File: config.mk
export PLATFORM = asap7
export DESIGN_NAME = chirp_sweep_gen
export DESIGN_NICKNAME = d
export VERILOG_FILES = /design/src/rtl/chirp_pkg.sv /design/src/rtl/dwell_timer.sv /design/src/rtl/chirp_sweep_gen.sv
export SDC_FILE = /design/constraint.sdc
export NUM_CORES = 1
export LEC_CHECK = 0
export ABC_AREA = 1
export BUFFER_PORTS_ARGS = -buffer_cell BUFx4_ASAP7_75t_R
export CAP_MARGIN = 20
export CORE_ASPECT_RATIO = 0.5
export CORE_MARGIN = 2.5
export CORE_UTILIZATION = 32
export CORNER = BC
export DETAILED_ROUTE_END_ITERATION = 12
export PLACE_DENSITY_LB_ADDON = 0.15
export SLEW_MARGIN = 40
export SYNTH_ARGS = -nofsm -noshare
export SYNTH_HDL_FRONTEND = slang
export SYNTH_SLANG_ARGS = --single-unit
export TNS_END_PERCENT = 1
File: constraint.sdc
# times in ps, capacitances in fF
create_clock -name aclk -period 840 [get_ports aclk]
set_clock_uncertainty 10 [all_clocks]
set_input_delay 42 -clock aclk [delete_from_list [all_inputs] [get_ports aclk]]
set_output_delay 42 -clock aclk [all_outputs]
set_load 0.5 [all_outputs]
File: src/rtl/chirp_pkg.sv
// Shared types and constants for the chirp sweep generator.
package chirp_pkg;

    localparam int FREQ_W_DEF = 10;
    localparam int CNT_W_DEF  = 16;

    localparam logic [1:0] MODE_UP  = 2'd0;
    localparam logic [1:0] MODE_DN  = 2'd1;
    localparam logic [1:0] MODE_TRI = 2'd2;

    typedef enum logic [1:0] {
        S_IDLE,
        S_RAMP_UP,
        S_RAMP_DN,
        S_GAP
    } state_t;

endpackage

File: src/rtl/dwell_timer.sv
// Loadable down-counter; expire is high during the last cycle of a loaded interval.
module dwell_timer
    import chirp_pkg::*;
#(
    parameter int CNT_W = CNT_W_DEF
) (
    input  logic             aclk,
    input  logic             aresetn,
    input  logic             load,
    input  logic [CNT_W-1:0] load_val,
    output logic             expire
);

    logic [CNT_W-1:0] count;

    // Load a new interval, otherwise count down and park at zero.
    always_ff @(posedge aclk) begin
        if (!aresetn) begin
            count <= '0;
        end else if (load) begin
            count <= load_val;
        end else if (count != '0) begin
            count <= count - {{(CNT_W-1){1'b0}}, 1'b1};
        end
    end

    assign expire = (count == {{(CNT_W-1){1'b0}}, 1'b1});

endmodule

File: src/rtl/chirp_sweep_gen.sv
// Stepped linear-FM frequency scheduler: bursts of up, down or triangle chirps
// with per-step dwell and an optional gap between chirps.
module chirp_sweep_gen
    import chirp_pkg::*;
#(
    parameter int FREQ_W = FREQ_W_DEF,
    parameter int CNT_W  = CNT_W_DEF
) (
    input  logic              aclk,
    input  logic              aresetn,
    input  logic              start,
    input  logic              abort,
    input  logic [1:0]        mode,
    input  logic [FREQ_W-1:0] f_start,
    input  logic [FREQ_W-1:0] f_stop,
    input  logic [FREQ_W-1:0] f_step,
    input  logic [CNT_W-1:0]  dwell,
    input  logic [CNT_W-1:0]  gap,
    input  logic [7:0]        n_chirps,
    output logic [FREQ_W-1:0] freq,
    output logic              freq_valid,
    output logic              chirp_start,
    output logic              busy,
    output logic              done
);

    state_t            state;
    state_t            state_nxt;
    logic [FREQ_W-1:0] freq_nxt;
    logic              fv_nxt;
    logic              cs_nxt;
    logic              busy_nxt;
    logic              done_nxt;

    logic [1:0]        cfg_mode;
    logic [FREQ_W-1:0] cfg_f_start;
    logic [FREQ_W-1:0] cfg_f_stop;
    logic [FREQ_W-1:0] cfg_f_step;
    logic [CNT_W-1:0]  cfg_dwell;
    logic [CNT_W-1:0]  cfg_gap;
    logic [7:0]        chirps_left;

    logic              cfg_load;
    logic              chirp_dec;
    logic              tmr_load;
    logic [CNT_W-1:0]  tmr_val;
    logic              tmr_expire;
    logic              end_chirp;
    logic              begin_chirp;

    logic              in_degen;
    logic              cfg_degen;
    logic              in_first_dn;
    logic              cfg_first_dn;
    logic [CNT_W-1:0]  in_dwell;

    // Saturating up step: the sum is one bit wider so it can never wrap.
    function automatic logic [FREQ_W-1:0] step_up(input logic [FREQ_W-1:0] f,
                                                  input logic [FREQ_W-1:0] step,
                                                  input logic [FREQ_W-1:0] hi);
        logic [FREQ_W:0] sum;
        sum = {1'b0, f} + {1'b0, step};
        if (sum >= {1'b0, hi}) return hi;
        return sum[FREQ_W-1:0];
    endfunction

    // Saturating down step: compare f against lo+step so no borrow can occur.
    function automatic logic [FREQ_W-1:0] step_dn(input logic [FREQ_W-1:0] f,
                                                  input logic [FREQ_W-1:0] step,
                                                  input logic [FREQ_W-1:0] lo);
        logic [FREQ_W:0] floor_sum;
        floor_sum = {1'b0, lo} + {1'b0, step};
        if ({1'b0, f} <= floor_sum) return lo;
        return f - step;
    endfunction

    assign in_degen     = (f_step == '0) || (f_start >= f_stop);
    assign cfg_degen    = (cfg_f_step == '0) || (cfg_f_start >= cfg_f_stop);
    assign in_first_dn  = (mode == MODE_DN) && !in_degen;
    assign cfg_first_dn = (cfg_mode == MODE_DN) && !cfg_degen;
    assign in_dwell     = (dwell == '0) ? {{(CNT_W-1){1'b0}}, 1'b1} : dwell;

    // Capture the burst configuration on an accepted start; count chirps down.
    always_ff @(posedge aclk) begin
        if (!aresetn) begin
            cfg_mode    <= MODE_UP;
            cfg_f_start <= '0;
            cfg_f_stop  <= '0;
            cfg_f_step  <= '0;
            cfg_dwell   <= '0;
            cfg_gap     <= '0;
            chirps_left <= '0;
        end else if (cfg_load) begin
            cfg_mode    <= (mode == MODE_DN || mode == MODE_TRI) ? mode : MODE_UP;
            cfg_f_start <= f_start;
            cfg_f_stop  <= f_stop;
            cfg_f_step  <= f_step;
            cfg_dwell   <= in_dwell;
            cfg_gap     <= gap;
            chirps_left <= n_chirps;
        end else if (chirp_dec) begin
            chirps_left <= chirps_left - 8'd1;
        end
    end

    dwell_timer #(
        .CNT_W(CNT_W)
    ) u_timer (
        .aclk    (aclk),
        .aresetn (aresetn),
        .load    (tmr_load),
        .load_val(tmr_val),
        .expire  (tmr_expire)
    );

    // Next-state and next-output logic; abort overrides every other transition.
    always_comb begin
        state_nxt   = state;
        freq_nxt    = freq;
        fv_nxt      = freq_valid;
        cs_nxt      = 1'b0;
        busy_nxt    = busy;
        done_nxt    = 1'b0;
        tmr_load    = 1'b0;
        tmr_val     = cfg_dwell;
        cfg_load    = 1'b0;
        chirp_dec   = 1'b0;
        end_chirp   = 1'b0;
        begin_chirp = 1'b0;

        if (abort) begin
            state_nxt = S_IDLE;
            fv_nxt    = 1'b0;
            busy_nxt  = 1'b0;
        end else begin
            case (state)
                S_IDLE: begin
                    fv_nxt   = 1'b0;
                    busy_nxt = 1'b0;
                    if (start) begin
                        cfg_load  = 1'b1;
                        state_nxt = in_first_dn ? S_RAMP_DN : S_RAMP_UP;
                        freq_nxt  = in_first_dn ? f_stop : f_start;
                        fv_nxt    = 1'b1;
                        cs_nxt    = 1'b1;
                        busy_nxt  = 1'b1;
                        tmr_load  = 1'b1;
                        tmr_val   = in_dwell;
                    end
                end
                S_RAMP_UP: begin
                    if (tmr_expire) begin
                        if (cfg_degen || (freq == cfg_f_stop && cfg_mode != MODE_TRI)) begin
                            end_chirp = 1'b1;
                        end else if (freq == cfg_f_stop) begin
                            state_nxt = S_RAMP_DN;
                            freq_nxt  = step_dn(freq, cfg_f_step, cfg_f_start);
                            tmr_load  = 1'b1;
                        end else begin
                            freq_nxt = step_up(freq, cfg_f_step, cfg_f_stop);
                            tmr_load = 1'b1;
                        end
                    end
                end
                S_RAMP_DN: begin
                    if (tmr_expire) begin
                        if (freq == cfg_f_start) begin
                            end_chirp = 1'b1;
                        end else begin
                            freq_nxt = step_dn(freq, cfg_f_step, cfg_f_start);
                            tmr_load = 1'b1;
                        end
                    end
                end
                S_GAP: begin
                    if (tmr_expire) begin
                        begin_chirp = 1'b1;
                    end
                end
                default: begin
                    state_nxt = S_IDLE;
                    fv_nxt    = 1'b0;
                    busy_nxt  = 1'b0;
                end
            endcase

            if (end_chirp) begin
                chirp_dec = (chirps_left != 8'd0);
                if (chirps_left == 8'd1) begin
                    state_nxt = S_IDLE;
                    fv_nxt    = 1'b0;
                    busy_nxt  = 1'b0;
                    done_nxt  = 1'b1;
                end else if (cfg_gap != '0) begin
                    state_nxt = S_GAP;
                    fv_nxt    = 1'b0;
                    tmr_load  = 1'b1;
                    tmr_val   = cfg_gap;
                end else begin
                    begin_chirp = 1'b1;
                end
            end

            if (begin_chirp) begin
                state_nxt = cfg_first_dn ? S_RAMP_DN : S_RAMP_UP;
                freq_nxt  = cfg_first_dn ? cfg_f_stop : cfg_f_start;
                fv_nxt    = 1'b1;
                cs_nxt    = 1'b1;
                tmr_load  = 1'b1;
                tmr_val   = cfg_dwell;
            end
        end
    end

    // State and registered outputs.
    always_ff @(posedge aclk) begin
        if (!aresetn) begin
            state       <= S_IDLE;
            freq        <= '0;
            freq_valid  <= 1'b0;
            chirp_start <= 1'b0;
            busy        <= 1'b0;
            done        <= 1'b0;
        end else begin
            state       <= state_nxt;
            freq        <= freq_nxt;
            freq_valid  <= fv_nxt;
            chirp_start <= cs_nxt;
            busy        <= busy_nxt;
            done        <= done_nxt;
        end
    end

endmodule

==> impl_metrics.ini, run 1 <==
[outcome]
outcome = finished, final reports clean

[sta]
fin_crit_sh_pct = 56.54
fin_crit_ps = 474.9
final-max-slew-violation-count = 0
rsz0062_at_grt = false
whs_ps = 6.339
finalSetupViolations = 0
hold_violations = 0
setup-tns-final_ps = 0
max_slew_margin_pct = 45.22
tightest_slew_ps = 175.3
fin_ws_ps = 365.1
clock.fmax_ghz = 2.106

[cells_and_area]
stdcell_count = 1451
nets = 1389
drive_gt1_share_pct = 30.24
areaGrowthSynthToFinish_pct = 7.237
antenna_cells = 0
post-route-util_pct = 35.00

[route]
vias = 10786
drc_errors = 0
avgViaCountPerCell = 7.433
totalWireLength_mm = 3.715
dr_wl_m3_mm = 1.885
drtIter0Drc = 164
m4_length_um = 191
wirelength_m2_mm = 1.499
routedWlPerCell_um = 2.560
top_layer = M5
first_pass_iters = 4
ant_nets = 0

[yosys]
synth.area.top_cells = DFFHQNx1 21%, AOI21x1 9.6%, OAI21x1 8.6%
synthCells = 1274
yosysTopAreaCell = DFFHQNx1
synth_cell_types = 46
synthFlopType = DFFHQNx1
yosysTopAreaCellShare_pct = 20.76
syn_area_per_cell_sq_um = 0.1146
ys_seq_area_share_pct = 20.76
yosysWarnings = 1
synth.cell_area_sq_um = 146.0
async_reset_ff_share_pct = 0
yosys_register_bits = 104
synth_nets = 1355

[floorplanning]
die_h_um = 20.11
start_util_pct = 32.64
fp-row-count = 55
io_pins = 90
die-area_sq_um = 708.0
die-width_um = 35.21
core_area_sq_um = 447.5

[clock_network]
post_cts_resize_count = 0
cts_tree = built
post-cts-setup-buffers = 0
cts.sinks = 104
numCtsBuffers = 9
cts_buffer_depth = 2
ctsRootBufferMaster = BUFx8
cts_hold_buffers = 0
cts.clk_slew.worst_paths_ps = 17
clk_latency_ps = 46
cts_max_level = 3

[pwr]
ir_worst_vdd_mv = 1.399
powerDensity_nw_per_um2 = 4742
leakagePower_uw = 0.09957

[worst_setup_path]
criticalPathCategory = reg -> reg
crit_path_end_kind = flip-flop
crit_arrival_ps = 498
r2r_cells = 15
cp_max_fo = 20
crit_required_ps = 863
worstPathCellList = INVx1, NAND2x1, OAI21x1, AOI21x1, OAI21x1, AOI21x1, OAI21x1, OAI21x1, AOI21x1, AOI21x1, INVx1, OAI21x1, INVx1, AO21x1, AOI21x1
cp-start-kind = flip-flop
rrSetupSlack_ps = 365
worstReg2RegStart = cfg_f_start[1]$_SDFFE_PN0P_
r2r-end = u_timer.count[6]$_SDFFE_PN0P_
cp_slowest_cell = INVx1
max_stage_delay_ps = 98

[placement]
dp.cells = 1428
io_buffers = 89
place_hpwl_mm = 2.969
gp_congestion = 0.5578
dp_slack_ps = 311.7

[hold_path]
hold_start = gap[15]
min_path_type = in -> reg
min_path_cells = 2
min_to = cfg_gap[15]$_SDFFE_PN0P_

[global_routing]
grt_pass1_wl_mm = 5.620
grt.total_usage_pct = 6.258
overflow = 0
grt_pass1_vias = 10210
grt_start_max_net_pins = 60

[flow_run]
drv_cap = 0
[cell families (layout without fill, tap and decap cells)]
kind of cell             after synthesis  count (layout)  synth area share, %
AO/OA/AOI/OAI                        464             464                35.19
XOR/XNOR                              63              63                6.928
adder cells (fa/ha/maj)               15              15                1.597
buffers and inverters                241             280                10.18
flip-flops                           104             104                20.76
AND/OR/NAND/NOR                      387             387                25.34
[routing by layer]
layer | vias up | track usage [%]
M7 | - | 0
M6 | 0 | 0
M5 | 0 | 1.669
M4 | 87 | 1.523
M3 | 368 | 13.29
M2 | 6049 | 13.65
M1 | 4282 | -
[state kept, by name, indices dropped and copies added, names as in the netlist]
name and cells:
cfg_mode 2, freq_valid 1, cfg_gap 16, cfg_f_step 10, busy 1, freq 10, cfg_dwell 16, cfg_f_start 10
chirps_left 8, state 2, u_timer.count 16, done 1, chirp_start 1, cfg_f_stop 10
[area by class of cell]
| cell class | count | area, sq um |
|---|---|---|
| repair buffers | 98 | 10.69 |
| clock inverters | 3 | 0.5540 |
| multi-input cells | 929 | 100.9 |
| flip-flops and latches | 104 | 30.33 |
| inverters | 166 | 7.742 |
| fillers | 2280 | 290.8 |
| well taps | 138 | 4.024 |
| clock buffers | 13 | 2.435 |
[critical path, delay by kind of cell, from the launching register on]
kind                   cells  cell delay [ps]
AOI/OAI and AO/OA         11              218
buffers and inverters      3              142
DFF                        1               63
and+or+nand+nor            1               17
[worst max path at each step]
stage | startpoint | to | depth (start not counted)
2_1_floorplan | cfg_f_step[0]$_SDFFE_PN0P_ | freq[4]$_SDFFE_PN0P_ | 17
3_3_place_gp | start | chirps_left[1]$_SDFFE_PN0P_ | 9
3_5_place_dp | start | chirps_left[7]$_SDFFE_PN0P_ | 9
4_1_cts | state[0]$_SDFF_PP0_ | chirps_left[1]$_SDFFE_PN0P_ | 8
5_1_grt | cfg_f_start[1]$_SDFFE_PN0P_ | u_timer.count[4]$_SDFFE_PN0P_ | 15
6_report | cfg_f_start[1]$_SDFFE_PN0P_ | u_timer.count[6]$_SDFFE_PN0P_ | 15
[per-stage QoR]
step / power (uW) / area (sq um)
finish: 742.6 / 156.6
global route: 767.5 / 156.6
CTS: 744.7 / 155.2
detailed placement: 593.3 / 152.2
global placement: 592.0 / 152.2
floorplan: 551.2 / 146.0
[power breakdown]
part / internal [uW] / switching, uW / total (uW) / leakage, uW
clock network: 80.1 / 73.8 / 154 / 0.00246
registers: 214 / 32.4 / 247 / 0.0169
logic: 159 / 183 / 342 / 0.0802
[synthesized netlist by cell type (all sizes together), types with 16 or more instances]
master / number
AND2: 43
OA211: 21
AO21: 77
AOI21: 120
INV: 166
NOR2: 128
AND3: 26
XNOR2: 23
NAND2: 133
NAND3: 16
OA21: 108
OAI21: 108
BUF: 75
DFFHQN: 104
XOR2: 40
[placed cells by master (no fill, tap or decap), drive strengths merged, types with 14 or more instances in the layout]
cell type	synthesis	final
NOR2	128	128
OA21	108	108
XOR2	40	40
AND2	43	43
AO21	77	77
INV	166	168
DFFHQN	104	104
NAND2	133	133
BUF	75	111
OA211	21	21
AND4	14	14
XNOR2	23	23
NAND3	16	16
AND3	26	26
OAI21	108	108
AOI21	120	120
No activity file was read; power rests on OpenSTA's default activity.
==> run 2: changes to the inputs <==
Clock period 840 ps to 401 ps, I/O delays scaled along.
==> impl_metrics.ini, run 2 (synthesis results as in run 1) <==
[global_routing]
overflow = 0
grt_pass1_vias = 11004
grt_pass1_wl_mm = 5.935
grt.total_usage_pct = 6.568
grt_start_max_net_pins = 59

[route]
drtIter0Drc = 132
avgViaCountPerCell = 7.198
vias = 11517
routedWlPerCell_um = 2.408
totalWireLength_mm = 3.852
first_pass_iters = 3
drc_errors = 0
ant_nets = 0

[worst_setup_path]
rrSetupSlack_ps = 27
r2r_cells = 16
cp-start-kind = flip-flop
r2r-end = freq[3]$_SDFFE_PN0P_
worstReg2RegStart = cfg_f_step[0]$_SDFFE_PN0P_
cp_max_fo = 10
crit_arrival_ps = 397
crit_required_ps = 424
criticalPathCategory = reg -> reg
crit_path_end_kind = flip-flop

[placement]
place_hpwl_mm = 3.042
io_buffers = 89
gp_congestion = 0.6063

[sta]
fin_crit_sh_pct = 93.35
rsz0062_at_grt = false
setup-tns-final_ps = 0
final-max-slew-violation-count = 0
finalSetupViolations = 0
clock.fmax_ghz = 2.671
max_slew_margin_pct = 64.76
tightest_slew_ps = 112.8
hold_violations = 0
fin_crit_ps = 374.3

[floorplanning]
start_util_pct = 32.64
fp-row-count = 55
die-area_sq_um = 708.0
die_h_um = 20.11
die-width_um = 35.21
io_pins = 90
core_area_sq_um = 447.5

[cells_and_area]
post-route-util_pct = 37.35
reg_top3 = cfg_dwell: 16 flops, cfg_gap: 16 flops, u_timer.count: 16 flops
antenna_cells = 0
drive_gt1_share_pct = 37.35
final_cell_mix = 146 x INVx1, 128 x BUFx2, 125 x NAND2x1
layout_commonest_cell = INVx1
areaGrowthSynthToFinish_pct = 14.43
nets = 1539

[clock_network]
cts.clk_slew.worst_paths_ps = 15
cts_max_level = 3
numCtsBuffers = 9
clk_latency_ps = 46
post_cts_resize_count = 0
cts_buffer_depth = 2
ctsRootBufferMaster = BUFx8
cts.sinks = 104
cts_tree = built

[pwr]
p_total_uw = 1569
leakagePower_uw = 0.1067
powerDensity_nw_per_um2 = 9387
ir_worst_vdd_mv = 2.516

[hold_path]
hold_start = f_step[0]
min_to = cfg_f_step[0]$_SDFFE_PN0P_
min_path_cells = 3
min_path_type = in -> reg

[flow_run]
drv_cap = 0

[outcome]
outcome = finished, final reports clean
[run 2: cell count changes in the layout (fill, tap and decap cells not counted), sizes merged]
cell	change
BUF	+148
INV	+1
[run 2: layout make-up]
| cell class | count | area [sq um] |
|---|---|---|
| Clock buffer | 11 | 2.129 |
| Clock inverter | 4 | 0.6269 |
| Fill cell | 2297 | 280.3 |
| Inverter | 166 | 7.742 |
| Multi-Input combinational cell | 929 | 100.9 |
| Sequential cell | 104 | 30.33 |
| Tap cell | 138 | 4.024 |
| Timing Repair Buffer | 248 | 21.42 |
[run 2: repair_timing]
| action | in CTS | in global routing |
|---|---|---|
| hold buffers | 128 | 0 |
| setup buffers | 0 | 0 |
| endpoints found under the hold margin | 76 | 0 |
[run 2: power by group]
group | internal [uW] | leakage (uW) | switching [uW]
logic | 355 | 0.0876 | 400
clock network | 149 | 0.00224 | 157
registers | 449 | 0.0169 | 59.1
total | 953 | 0.107 | 615
[run 2: metrics by stage]
stage	hold slack (ps)	cells	cell area, sq um	worst slack [ps]
floorplan	13.13	1274	146.0	64.37
global placement	32.81	1456	154.7	35.35
detailed placement	32.92	1456	154.7	29.19
CTS	1.280	1599	166.8	25.11
global route	1.413	1600	167.1	7.613
finish	4.516	1600	167.1	26.67
[run 2: how the worst max path moves through the flow]
stage                               start              endpoint  slack [ps]  cells after the start
3_5_place_dp   cfg_f_step[0]$_SDFFE_PN0P_  freq[3]$_SDFFE_PN0P_          29                     16
3_3_place_gp   cfg_f_step[0]$_SDFFE_PN0P_  freq[3]$_SDFFE_PN0P_          35                     16
6_report       cfg_f_step[0]$_SDFFE_PN0P_  freq[3]$_SDFFE_PN0P_          27                     16
2_1_floorplan  cfg_f_step[0]$_SDFFE_PN0P_  freq[4]$_SDFFE_PN0P_          64                     17
5_1_grt        cfg_f_step[0]$_SDFFE_PN0P_  freq[6]$_SDFFE_PN0P_           8                     16
4_1_cts        cfg_f_step[0]$_SDFFE_PN0P_  freq[3]$_SDFFE_PN0P_          25                     16
[run 2: worst max-delay path, stage by stage (launching register included)]
cell	delay [ps]
DFFHQNx1	56
NOR2x1	20
INVx1	13
FAx1	20
INVx1	24
NOR3x1	26
OAI21x1	22
NAND3x1	15
NAND3x1	22
INVx2	11
NOR2x1	15
NAND3x1	10
AOI21x1	40
NOR2x1	19
OAI21x1	14
NAND2x1	9
AOI21x1	9
[run 2: metal layers]
layer  wire [um]  up-vias  GRT usage, %  part of all wire, %
M7             0        -             0                    0
M6             0        0             0                    0
M5           146        2         1.680                  3.8
M4           184       97         1.290                  4.8
M3          1948      430         14.06                   51
M2          1571     6408         14.53                   41
M1             -     4580             -                    -
==> run 3: changes to the inputs <==
Settings changed: SETUP_SLACK_MARGIN set to 5.0, SYNTH_HIERARCHICAL set to 1, SYNTH_MINIMUM_KEEP_SIZE set to 0.
==> impl_metrics.ini, run 3 <==
[outcome]
outcome = finished, final reports clean

[yosys]
yosys_register_bits = 104
synth.cell_area_sq_um = 155.2
yosysTopAreaCellShare_pct = 19.53
synth_cell_types = 46
synthFlopType = DFFHQNx1
yosysMostFrequentCell = INVx1
syn_area_per_cell_sq_um = 0.1159
async_reset_ff_share_pct = 0
ys_seq_area_share_pct = 19.53
synth_nets = 1421
synthCells = 1339
yosysTopAreaCell = DFFHQNx1
yosysWarnings = 33
synth.area.top_cells = DFFHQNx1 20%, AOI21x1 8.7%, NAND2x1 8.1%
synthTopCellsByCount = 152 x INVx1, 143 x NAND2x1, 116 x AOI21x1

[route]
drc_errors = 0
ant_nets = 0
drtIter0Drc = 193
avgViaCountPerCell = 7.257
totalWireLength_mm = 4.163
first_pass_iters = 4
vias = 12141
routedWlPerCell_um = 2.488

[worst_setup_path]
startpoint = cfg_f_step[0]$_SDFFE_PN0P_
cp-start-kind = flip-flop
crit_path_end_kind = flip-flop
crit_arrival_ps = 404
rrSetupSlack_ps = 20
worstReg2RegStart = cfg_f_step[0]$_SDFFE_PN0P_
criticalPathCategory = reg -> reg
cp_max_fo = 12
r2r_cells = 20
crit_required_ps = 423

[sta]
setup-tns-final_ps = 0
whs_ps = 2.713
clock.fmax_ghz = 2.623
rsz0062_at_grt = false
finalSetupViolations = 0
fin_crit_ps = 381.2
hold_violations = 0
fin_crit_sh_pct = 95.07
tightest_slew_ps = 165.4
max_slew_margin_pct = 48.33
final-max-slew-violation-count = 0

[cells_and_area]
layout_commonest_cell = INVx1
drive_gt1_share_pct = 38.97
reg_top3 = cfg_dwell: 16 flops, cfg_gap: 16 flops, u_timer/count: 16 flops
nets = 1609
nFillCells = 2359
seq_area_sq_um = 30.33
areaGrowthSynthToFinish_pct = 13.91
multi_input_comb_area_sq_um = 108.5
antenna_cells = 0
final_cell_mix = 149 x INVx1, 143 x NAND2x1, 122 x BUFx2

[clock_network]
numCtsBuffers = 9
cts.sinks = 104
clk_latency_ps = 48
cts.clk_slew.worst_paths_ps = 18
ctsRootBufferMaster = BUFx8
cts_tree = built
cts_max_level = 3
cts_buffer_depth = 2

[floorplanning]
start_util_pct = 33.01
die_h_um = 20.58
fp-row-count = 56
core_area_sq_um = 470.3
die-width_um = 36.15
die-area_sq_um = 743.8
io_pins = 90

[placement]
io_buffers = 89
place_hpwl_mm = 3.274
gp_congestion = 0.5712

[pwr]
ir_worst_vdd_mv = 3.873
leakagePower_uw = 0.1151
powerDensity_nw_per_um2 = 11110

[flow_run]
drv_cap = 0

[hold_path]
min_path_cells = 3
hold_start = n_chirps[4]
min_path_type = in -> reg

[global_routing]
overflow = 0
grt_pass1_wl_mm = 6.278
grt_start_max_net_pins = 72
grt.total_usage_pct = 6.592
grt_pass1_vias = 11454
-- run 3: changes by cell type in the layout (fill, tap and decap cells not counted), sizes merged, moves of 9 or more --
cell and change:
OAI22 +11, OA21 -11, BUF +11, XOR2 +12, NAND2 +27, AND4 -9, OAI21 -11, OA211 +22
NAND3 +9, AO21 +22
-- run 3: path summary, 6_finish.rpt --
path | to
min reg2reg | cfg_f_start[8]$_SDFFE_PN0P_
max | freq[2]$_SDFFE_PN0P_
max reg2reg | freq[2]$_SDFFE_PN0P_
min | chirps_left[4]$_SDFFE_PN0P_
-- run 3: timing repair --
item	in CTS	in global routing
setup buffers	0	2
hold buffers	121	1
gates resized for setup	0	0
endpoints found under the setup margin	0	8
hold endpoints to repair	68	1
-- run 3: cells by family after synthesis --
logic type / count (synthesis) / synth area share, %
adders and majority gates: 18 / 1.803
and+or+nand+nor: 399 / 25.65
buffers and inverters: 255 / 10.57
AOI/OAI and AO/OA: 487 / 34.51
xor gates and xnor gates: 76 / 7.926
DFF: 104 / 19.53
-- run 3: report_power, final --
group          leakage (uW)  internal (uW)  switching, uW  total, uW
Sequential           0.0169            471           72.9        544
Combinational        0.0959            484            627       1110
Clock               0.00227            135            175        311
Total                 0.115           1090            875       1970
-- run 3: worst max-delay path, cell delays in order, from the launching register on --
cell      delay [ps]
DFFHQNx1          42
BUFx3             22
NOR2x1            13
INVx1             11
FAx1              21
INVx1             15
OAI21x1           19
NAND2x2           11
OAI21x1           21
XNOR2x1           24
NOR2x1            13
OAI21x1           14
NOR2x2            18
NAND2x2           13
OAI21x1           10
BUFx6f            22
NAND2x2           12
OAI21x1           15
OAI21x1           13
OAI21x1            9
AOI21x1           10
-- run 3: metrics by stage --
step / instance area (sq um) / worst slack (ps) / std cells / power, uW / util [%]
after CTS: 176.6 / 11.97 / 1670 / 1972 / 37.55
after floorplan: 155.3 / 10.61 / 1339 / 1520 / -
after detailed placement: 164.4 / 16.29 / 1533 / 1642 / 34.95
after global placement: 164.4 / 19.81 / 1533 / 1638 / 34.95
after global routing: 176.8 / 5.894 / 1673 / 2032 / 37.60
final: 176.8 / 19.77 / 1673 / 1965 / 37.60
-- run 3: cell type report --
type / count / share of cell area [%]
clock inverter: 6 / 0.8904
timing repair buffer: 260 / 12.72
sequential: 104 / 17.15
multi-input combinational: 980 / 61.37
clock buffer: 10 / 1.022
inverter: 172 / 4.526
tap: 141 / 2.325
-- run 3: per-layer routing --
layer	vias to the layer above	track usage (%)	wire length (um)
M1	4800	-	-
M2	6760	14.05	1651
M3	463	14.51	2179
M4	114	1.338	191
M5	4	1.722	140
M6	0	0	0
M7	-	0	0
